==> config.mk <==
export PLATFORM = ihp-sg13g2
export DESIGN_NAME = interfaz_uart_alu_flat
export DESIGN_NICKNAME = d
export VERILOG_FILES = /design/src/rtl/interfaz_uart_alu_if.sv /design/src/rtl/interfaz_uart_alu.sv /design/src/flat_wrapper.sv
export SDC_FILE = /design/constraint.sdc
export NUM_CORES = 1
export LEC_CHECK = 0
export ABC_AREA = 1
export BUFFER_PORTS_ARGS = -buffer_cell sg13g2_buf_2
export CELL_PAD_IN_SITES_DETAIL_PLACEMENT = 1
export CELL_PAD_IN_SITES_GLOBAL_PLACEMENT = 1
export CORE_ASPECT_RATIO = 2
export CORE_MARGIN = 35
export CORE_UTILIZATION = 45
export CTS_BUF_LIST = sg13g2_buf_2
export CTS_CLUSTER_DIAMETER = 40
export DETAILED_ROUTE_END_ITERATION = 8
export PLACE_DENSITY = 0.87
export RECOVER_POWER = 100
export SETUP_SLACK_MARGIN = 0.2
export SLEW_MARGIN = 20
export SYNTH_ARGS = -nofsm -noshare
export SYNTH_HDL_FRONTEND = slang
export SYNTH_SLANG_ARGS = --single-unit
==> constraint.sdc <==
create_clock -name i_clk -period 1.7 [get_ports i_clk]
set_input_delay 0.255 -clock i_clk [delete_from_list [all_inputs] [get_ports i_clk]]
set_output_delay 0.255 -clock i_clk [all_outputs]
set_load 0.02 [all_outputs]
==> src/rtl/interfaz_uart_alu_if.sv <==
// -----------------------------------------------------------------------------
// interfaz_uart_alu_if
// Bundles the three streams the UART<->ALU frame controller talks to:
//   RX  : i_rx_data / i_rx_done       (byte from the UART receiver)
//   ALU : o_a / o_b / o_opcode / o_alu_valid / i_alu_result
//   TX  : o_tx_data / o_tx_start / i_tx_done (byte to the UART transmitter)
//   status: o_busy, o_timeout_err
// Signal names keep the controller's point of view (i_ = into the controller).
// Modports:
//   slave  - the frame controller (interfaz_uart_alu)
//   master - the environment around it (UART RX/TX, ALU, testbench)
// -----------------------------------------------------------------------------
interface interfaz_uart_alu_if #(
  parameter int DATA_SIZE   = 16,
  parameter int TRAMA_SIZE  = 8,
  parameter int OPCODE_SIZE = 6
);
  logic [TRAMA_SIZE-1:0]  i_rx_data;
  logic                   i_rx_done;
  logic [DATA_SIZE-1:0]   o_a;
  logic [DATA_SIZE-1:0]   o_b;
  logic [OPCODE_SIZE-1:0] o_opcode;
  logic                   o_alu_valid;
  logic [DATA_SIZE-1:0]   i_alu_result;
  logic [TRAMA_SIZE-1:0]  o_tx_data;
  logic                   o_tx_start;
  logic                   i_tx_done;
  logic                   o_busy;
  logic                   o_timeout_err;

  modport slave (
    input  i_rx_data, i_rx_done, i_alu_result, i_tx_done,
    output o_a, o_b, o_opcode, o_alu_valid, o_tx_data, o_tx_start,
           o_busy, o_timeout_err
  );

  modport master (
    output i_rx_data, i_rx_done, i_alu_result, i_tx_done,
    input  o_a, o_b, o_opcode, o_alu_valid, o_tx_data, o_tx_start,
           o_busy, o_timeout_err
  );
endinterface

==> src/rtl/interfaz_uart_alu.sv <==
// -----------------------------------------------------------------------------
// interfaz_uart_alu
// Frame controller between a byte UART and a combinational ALU.
// A frame is NB_BYTES of A (LSB first), NB_BYTES of B (LSB first) and one
// opcode byte. When the opcode byte arrives the operands are published for one
// cycle (o_alu_valid), the ALU result is captured, and it is sent back LSB first
// one byte per o_tx_start / i_tx_done handshake.
// A partial frame followed by TIMEOUT_CYCLES silent cycles is discarded.
// Ports:
//   i_clk    - clock, rising edge
//   i_reset  - asynchronous reset, active low
//   bus      - interfaz_uart_alu_if.slave (RX, ALU and TX streams + status)
// -----------------------------------------------------------------------------
module interfaz_uart_alu #(
  parameter int DATA_SIZE      = 16,
  parameter int TRAMA_SIZE     = 8,
  parameter int OPCODE_SIZE    = 6,
  parameter int TIMEOUT_CYCLES = 1000000
) (
  input  logic                  i_clk,
  input  logic                  i_reset,
  interfaz_uart_alu_if.slave    bus
);

  localparam int NB_BYTES = DATA_SIZE / TRAMA_SIZE;
  localparam int CNT_W    = $clog2(NB_BYTES + 1);
  localparam int IDX_W    = (NB_BYTES > 1) ? $clog2(NB_BYTES) : 1;
  localparam int TMR_W    = (TIMEOUT_CYCLES > 1) ? $clog2(TIMEOUT_CYCLES + 1) : 1;
  localparam bit TMR_EN   = (TIMEOUT_CYCLES > 0);

  localparam logic [CNT_W-1:0] CNT_ONE    = CNT_W'(1);
  localparam logic [CNT_W-1:0] CNT_LAST   = CNT_W'(NB_BYTES - 1);
  // In RX_A the counter lags the byte index by one: byte 0 is taken in IDLE.
  localparam logic [CNT_W-1:0] CNT_LAST_A = CNT_W'((NB_BYTES > 1) ? NB_BYTES - 2 : 0);
  localparam logic [TMR_W-1:0] TMR_LAST   = TMR_W'((TIMEOUT_CYCLES > 0) ? TIMEOUT_CYCLES - 1 : 0);

  typedef enum logic [2:0] {IDLE, RX_A, RX_B, RX_OP, EXEC, TX} state_t;
  typedef logic [NB_BYTES-1:0][TRAMA_SIZE-1:0] word_t;

  state_t                 state_q, state_d;
  logic [CNT_W-1:0]       cnt_q, cnt_d;
  logic [TMR_W-1:0]       tmr_q;
  word_t                  sh_a_q, sh_b_q, res_q;
  logic [DATA_SIZE-1:0]   a_q, b_q;
  logic [OPCODE_SIZE-1:0] op_q;
  logic [TRAMA_SIZE-1:0]  tx_data_q;
  logic                   tx_start_q;
  logic                   timeout_err_q;

  logic                   in_rx;
  logic                   accept;
  logic                   tmr_expire;
  logic [IDX_W-1:0]       rx_idx;
  logic [IDX_W-1:0]       tx_idx;

  assign in_rx  = (state_q == RX_A) || (state_q == RX_B) || (state_q == RX_OP);
  // Bytes are only taken while a frame is being received; EXEC/TX drop them.
  assign accept = bus.i_rx_done && (in_rx || (state_q == IDLE));

  // ---------------------------------------------------------------------------
  // State register
  // ---------------------------------------------------------------------------
  // NOTE: sequential state uses non-blocking (<=) so every register samples the
  // pre-edge values of the others, independent of block ordering.
  always_ff @(posedge i_clk or negedge i_reset) begin
    if (!i_reset) begin
      state_q <= IDLE;
      cnt_q   <= '0;
    end else begin
      state_q <= state_d;
      cnt_q   <= cnt_d;
    end
  end

  // ---------------------------------------------------------------------------
  // Next state, byte counter and byte-lane selects
  // ---------------------------------------------------------------------------
  // NOTE: every signal written here gets a default first; a path that skips an
  // assignment would otherwise infer a latch.
  always_comb begin
    state_d    = state_q;
    cnt_d      = cnt_q;
    tmr_expire = 1'b0;
    rx_idx     = '0;
    tx_idx     = IDX_W'(cnt_q + CNT_ONE);

    unique case (state_q)
      IDLE: begin
        if (bus.i_rx_done) state_d = (NB_BYTES == 1) ? RX_B : RX_A;
      end
      RX_A: begin
        rx_idx = IDX_W'(cnt_q + CNT_ONE);
        if (bus.i_rx_done) begin
          if (cnt_q == CNT_LAST_A) state_d = RX_B;
          else                     cnt_d   = cnt_q + CNT_ONE;
        end
      end
      RX_B: begin
        rx_idx = IDX_W'(cnt_q);
        if (bus.i_rx_done) begin
          if (cnt_q == CNT_LAST) state_d = RX_OP;
          else                   cnt_d   = cnt_q + CNT_ONE;
        end
      end
      RX_OP: begin
        if (bus.i_rx_done) state_d = EXEC;
      end
      EXEC: begin
        state_d = TX;
      end
      TX: begin
        if (bus.i_tx_done) begin
          if (cnt_q == CNT_LAST) state_d = IDLE;
          else                   cnt_d   = cnt_q + CNT_ONE;
        end
      end
      default: state_d = IDLE;
    endcase

    // Silence timeout. A byte arriving in the expiry cycle wins over it.
    if (TMR_EN && in_rx && !bus.i_rx_done && (tmr_q == TMR_LAST)) begin
      state_d    = IDLE;
      tmr_expire = 1'b1;
    end

    // The counter is per-state, so any transition restarts it.
    if (state_d != state_q) cnt_d = '0;
  end

  // ---------------------------------------------------------------------------
  // Inter-byte timer: counts silent cycles inside a partial frame only.
  // ---------------------------------------------------------------------------
  always_ff @(posedge i_clk or negedge i_reset) begin
    if (!i_reset) begin
      tmr_q <= '0;
    end else if (!TMR_EN || accept || !in_rx || tmr_expire) begin
      tmr_q <= '0;
    end else begin
      tmr_q <= tmr_q + TMR_W'(1);
    end
  end

  // ---------------------------------------------------------------------------
  // Datapath: shadow accumulation, operand publish, result capture, TX bytes
  // ---------------------------------------------------------------------------
  // NOTE: the data registers are reset too: the outputs must read zero during
  // reset and an aborted frame must not leave stale bytes behind.
  always_ff @(posedge i_clk or negedge i_reset) begin
    if (!i_reset) begin
      sh_a_q        <= '0;
      sh_b_q        <= '0;
      res_q         <= '0;
      a_q           <= '0;
      b_q           <= '0;
      op_q          <= '0;
      tx_data_q     <= '0;
      tx_start_q    <= 1'b0;
      timeout_err_q <= 1'b0;
    end else begin
      tx_start_q    <= 1'b0;
      timeout_err_q <= tmr_expire;

      if (tmr_expire) begin
        sh_a_q <= '0;
        sh_b_q <= '0;
      end else if (bus.i_rx_done) begin
        case (state_q)
          IDLE, RX_A: sh_a_q[rx_idx] <= bus.i_rx_data;
          RX_B:       sh_b_q[rx_idx] <= bus.i_rx_data;
          RX_OP: begin
            // Operands change only here, so the ALU never sees a half frame.
            a_q  <= sh_a_q;
            b_q  <= sh_b_q;
            op_q <= bus.i_rx_data[OPCODE_SIZE-1:0];
          end
          default: ;
        endcase
      end

      if (state_q == EXEC) begin
        res_q      <= bus.i_alu_result;
        tx_data_q  <= bus.i_alu_result[TRAMA_SIZE-1:0];
        tx_start_q <= 1'b1;
      end else if ((state_q == TX) && bus.i_tx_done && (cnt_q != CNT_LAST)) begin
        tx_data_q  <= res_q[tx_idx];
        tx_start_q <= 1'b1;
      end
    end
  end

  assign bus.o_a           = a_q;
  assign bus.o_b           = b_q;
  assign bus.o_opcode      = op_q;
  assign bus.o_alu_valid   = (state_q == EXEC);
  assign bus.o_tx_data     = tx_data_q;
  assign bus.o_tx_start    = tx_start_q;
  assign bus.o_busy        = (state_q == EXEC) || (state_q == TX);
  assign bus.o_timeout_err = timeout_err_q;

endmodule
==> src/flat_wrapper.sv <==
// flat-port wrapper written by rule: the top's interface ports become plain ports
module interfaz_uart_alu_flat 
#(
  parameter int DATA_SIZE      = 16,
  parameter int TRAMA_SIZE     = 8,
  parameter int OPCODE_SIZE    = 6,
  parameter int TIMEOUT_CYCLES = 1000000
)
  (i_clk, i_reset, bus_i_rx_data, bus_i_rx_done, bus_i_alu_result, bus_i_tx_done, bus_o_a, bus_o_b, bus_o_opcode, bus_o_alu_valid, bus_o_tx_data, bus_o_tx_start, bus_o_busy, bus_o_timeout_err);
  interfaz_uart_alu_if #(.DATA_SIZE(DATA_SIZE), .TRAMA_SIZE(TRAMA_SIZE), .OPCODE_SIZE(OPCODE_SIZE)) bus_i ();
  input  logic i_clk;
  input  logic i_reset;
  input wire logic [$bits(bus_i.i_rx_data)-1:0] bus_i_rx_data;
  input wire logic [$bits(bus_i.i_rx_done)-1:0] bus_i_rx_done;
  input wire logic [$bits(bus_i.i_alu_result)-1:0] bus_i_alu_result;
  input wire logic [$bits(bus_i.i_tx_done)-1:0] bus_i_tx_done;
  output wire logic [$bits(bus_i.o_a)-1:0] bus_o_a;
  output wire logic [$bits(bus_i.o_b)-1:0] bus_o_b;
  output wire logic [$bits(bus_i.o_opcode)-1:0] bus_o_opcode;
  output wire logic [$bits(bus_i.o_alu_valid)-1:0] bus_o_alu_valid;
  output wire logic [$bits(bus_i.o_tx_data)-1:0] bus_o_tx_data;
  output wire logic [$bits(bus_i.o_tx_start)-1:0] bus_o_tx_start;
  output wire logic [$bits(bus_i.o_busy)-1:0] bus_o_busy;
  output wire logic [$bits(bus_i.o_timeout_err)-1:0] bus_o_timeout_err;
  assign bus_i.i_rx_data = bus_i_rx_data;
  assign bus_i.i_rx_done = bus_i_rx_done;
  assign bus_i.i_alu_result = bus_i_alu_result;
  assign bus_i.i_tx_done = bus_i_tx_done;
  assign bus_o_a = bus_i.o_a;
  assign bus_o_b = bus_i.o_b;
  assign bus_o_opcode = bus_i.o_opcode;
  assign bus_o_alu_valid = bus_i.o_alu_valid;
  assign bus_o_tx_data = bus_i.o_tx_data;
  assign bus_o_tx_start = bus_i.o_tx_start;
  assign bus_o_busy = bus_i.o_busy;
  assign bus_o_timeout_err = bus_i.o_timeout_err;
  interfaz_uart_alu #(.DATA_SIZE(DATA_SIZE), .TRAMA_SIZE(TRAMA_SIZE), .OPCODE_SIZE(OPCODE_SIZE), .TIMEOUT_CYCLES(TIMEOUT_CYCLES)) u_core (.i_clk(i_clk), .i_reset(i_reset), .bus(bus_i));
endmodule
==> summary.md <==
| Metric | Value |
|---|---|
| Status | `complete, but fails checks` |
| Failing checks | `max-fanout violations` |
| Crit path max-delay family | `simple AND/OR/NAND/NOR gates` |
| Simple-Gate Fraction of Synth Area | `0.1630` |
| Post-Syn Area | `9362 um2` |
| Cts bufs inserted | `49` |
| Worst Path Arrival | `1.96 ns` |
| Tcrit/Tclk final | `0.9870` |
| Final WS setup | `0.02204 ns` |
| Final setup TNS | `0 ns` |
| VDD IR max | `about 9.7 mV` |
| Antenna cells | `0` |
| # fillers | `1335` |
| GRT Total Usage | `0.06009` |
| Worst Hold Slack | `roughly 0.045 ns` |
| Worst Max-Slew Pin Slew | `0.2471 ns` |
| Initial antenna violation count | `0` |
| Post-synthesis compound-gate area fraction | `0.05736` |
| Hold Fails Final Rpt | `0` |
| PwrDens | `790.6 nW/um2` |
| Ports | `between 70 and 80` |
| Post-synthesis xor/xnor area fraction | `0.003101` |
| Share of layout cells above drive strength 1 | `0.2006` |
| Final number of setup-violating endpoints | `0` |
| CP peak stage delay | `~0.2 ns` |
| Area of the die | `~47000 um2` |
| Multi-input logic area | `about 3200 um2` |
| Clock slew seen by the registers of the worst setup and hold paths | `approximately 0.050 ns` |
| Register area | `about 6000 um2` |
| Routed via count | `approximately 4500` |
| Number of global-route vias before repair | `about 4200` |
| Placement Setup Slack | `-0.03001 ns` |
| Commonest non-fill, non-tap cell in the layout | `buf_1` |
| Crit path max-delay cell type | `dfrbpq_2` |
| Syn Nets | `between 500 and 600` |
| Area Growth Syn to Fin | `23.84%` |
| Flop2flop setup slack | `between 0.02 and 0.025 ns` |
| Well Taps | `0` |
| Cell mode on critical path | `nor3_2` |
| Largest family of logic cells by synthesized area | `simple AND/OR/NAND/NOR gates` |
| Initial DRC Count | `about 260` |
| Leak | `between 500 and 600 nW` |
| Max-Cap Viols | `0` |
| Post-layout net count | `740` |
| WP buf/inv | `1` |
| #FFs+latches synth | `approximately 120` |
| Worst Path Max Fanout | `4` |
| Rel. slew slack | `0.9015` |
| Slew Limit Fails | `0` |
| Mean Syn Cell Area | `a little under 20 um2` |
| Sequential share of the synthesized area | `0.6331` |
| Setup CP Type | `reg -> reg` |
| Mux cell area share after synthesis | `0.1047` |
| Clock skew | `between 0.02 and 0.025 ns` |
| CTS tree | `done` |
| DR WL/cell | `32.00 um` |
| Max-fanout violation count | `1` |
| Min Tclk post-route | `1.678 ns` |
| Largest net degree at the start of global routing | `17` |
| Post-synthesis cell count | `484` |
| Overall Power | `between 0.009 and 0.01 W` |
| CTS sink cnt | `121` |
| Clk Latency, worst-skew pair | `around 0.42 ns` |
| Max Clk Rate | `slightly below 600 MHz` |
| Min-Delay Path Class | `in -> reg` |
| Port Buf Inserts | `77` |
| Clock buffer depth | `3` |
| Worst Setup End Kind | `register` |
| CTS H-tree depth | `5` |
| RSZ-0062 raised after global routing | `yes` |
| Placer Congestion | `0.5191` |
| Required time worst endpoint | `1.98 ns` |
| Post-detail-place hpwl | `16060 um` |
| Width of the die | `about 170 um` |
| Yosys cell types | `26` |
| Total wire length | `roughly 23000 um` |
| DRT Pass-1 Iters | `4` |
| Remaining DRCs | `0` |
| Startpoint Class | `register` |
| # rows | `between 50 and 60` |
| CP cell instances | `nand2_2 -> nor3_2 -> nand4_1 -> nor3_2 -> nand3_1 -> nor3_2 -> nand3_1 -> buf_4 -> nor3_2 -> nand2_2 -> nand2b_2 -> nor2b_2` |
| Vias per inst | `about 6.2` |
| Global route total overflow | `0` |
| Core ar. | `between 20000 and 25000 um2` |
| First-pass GRT wire length | `about 32000 um` |
| Most frequent cells in the layout | `135 x buf_1, 114 x dfrbpq_1, 92 x nand2_1, 86 x buf_2, 57 x o21ai_1` |
| Yosys Warn Count | `1` |
| Die H | `274.0 um` |
| Starting density of the core | `0.4592` |
| Root Buffer Master | `buf_2` |
| Final ANT Viol Nets | `0` |
layer usage:
metal	vias up	GRT usage	wire length, um
Metal4	2	0.003872	1347
Metal1	2156	-	-
Metal5	-	0	12
Metal2	2135	0.1684	13470
Metal3	157	0.07691	8144
state kept, by name, summed over array words and instances (netlist names):
signal                    cells
u_core.bus.o_tx_start         1
u_core.sh_a_q                16
u_core.state_q                3
u_core.bus.o_timeout_err      1
u_core.sh_b_q                16
u_core.cnt_q                  2
u_core.res_q                 16
u_core.bus.o_b               16
u_core.bus.o_a               16
u_core.bus.o_tx_data          8
u_core.bus.o_opcode           6
u_core.tmr_q                 20
where the power goes:
group	total [W]	switching, W	internal, W
Sequential	0.00550	0.000339	0.00516
Combinational	0.00233	0.00137	0.000964
Clock	0.00134	0.000750	0.000588
area by class of cell:
class / count / share of cell area
Multi-Input combinational cell: 304 / 0.2728
Sequential cell: 121 / 0.5124
Clock inverter: 7 / 0.003286
Inverter: 41 / 0.02144
Timing Repair Buffer: 195 / 0.1510
Clock buffer: 50 / 0.03912
worst paths after layout:
| path | start | endpoint | cells past startpoint |
|---|---|---|---|
| worst max-delay path | u_core.tmr_q[1] | u_core.tmr_q[19] | 12 |
| worst min-delay path | bus_i_alu_result[0] | u_core.res_q[0] | 3 |
| worst max register to register | u_core.tmr_q[1] | u_core.tmr_q[19] | 12 |
| worst min register to register | u_core.sh_a_q[11] | u_core.sh_a_q[11] | 2 |
| max in group asynchronous | i_reset | u_core.cnt_q[1] | 3 |
| min in group asynchronous | i_reset | u_core.bus.o_b[3] | 2 |
worst reg2reg max path: stages (launching register included):
cell and delay [ns]:
dfrbpq_2 0.20, nand2_2 0.06, nor3_2 0.10, nand4_1 0.19, nor3_2 0.14, nand3_1 0.14
nor3_2 0.11, nand3_1 0.14, buf_4 0.12, nor3_2 0.15, nand2_2 0.09, nand2b_2 0.04
nor2b_2 0.09
synthesized netlist by cell type:
library cell,count,area share
dfrbpq_1,121,0.63
nand2_1,103,0.080
o21ai_1,57,0.055
mux2_1,54,0.10
inv_1,40,0.023
nor2_1,32,0.025
nor3_1,19,0.018
buf_1,14,0.011
nand3_1,11,0.011
nand4_1,5,0.0058
buf_2,4,0.0039
nor3_2,4,0.0070
nand2b_1,3,0.0029
nor2b_1,3,0.0029
nand2_2,2,0.0023
nor2_2,2,0.0023
a21oi_1,1,0.00097
a22oi_1,1,0.0012
and2_1,1,0.00097
inv_2,1,0.00078
nand2b_2,1,0.0016
nor2b_2,1,0.0014
nor4_1,1,0.0012
or2_1,1,0.00097
xnor2_1,1,0.0016
xor2_1,1,0.0016
metrics by stage:
step,instance area (um2),utilization,instances
detailed placement,10410,0.5105,602
floorplan,9371,-,484
CTS,11090,0.5441,680
global route,11590,0.5687,718
finish,11590,0.5687,718
global placement,10410,0.5105,602
kinds of logic after synthesis:
family / Yosys count
AND/OR/NAND/NOR: 189
flip-flops: 121
buffers and inverters: 59
XOR/XNOR: 2
AO/OA/AOI/OAI: 59
multiplexers: 54
what timing repair did:
item	CTS	global route
endpoints found under the hold margin	0	16
setup buffers	21	25
pin swaps	6	20
setup endpoints to repair	51	54
hold buffers	0	13
gates resized for setup	12	52
Note: power is estimated with default switching activity, not from simulation.
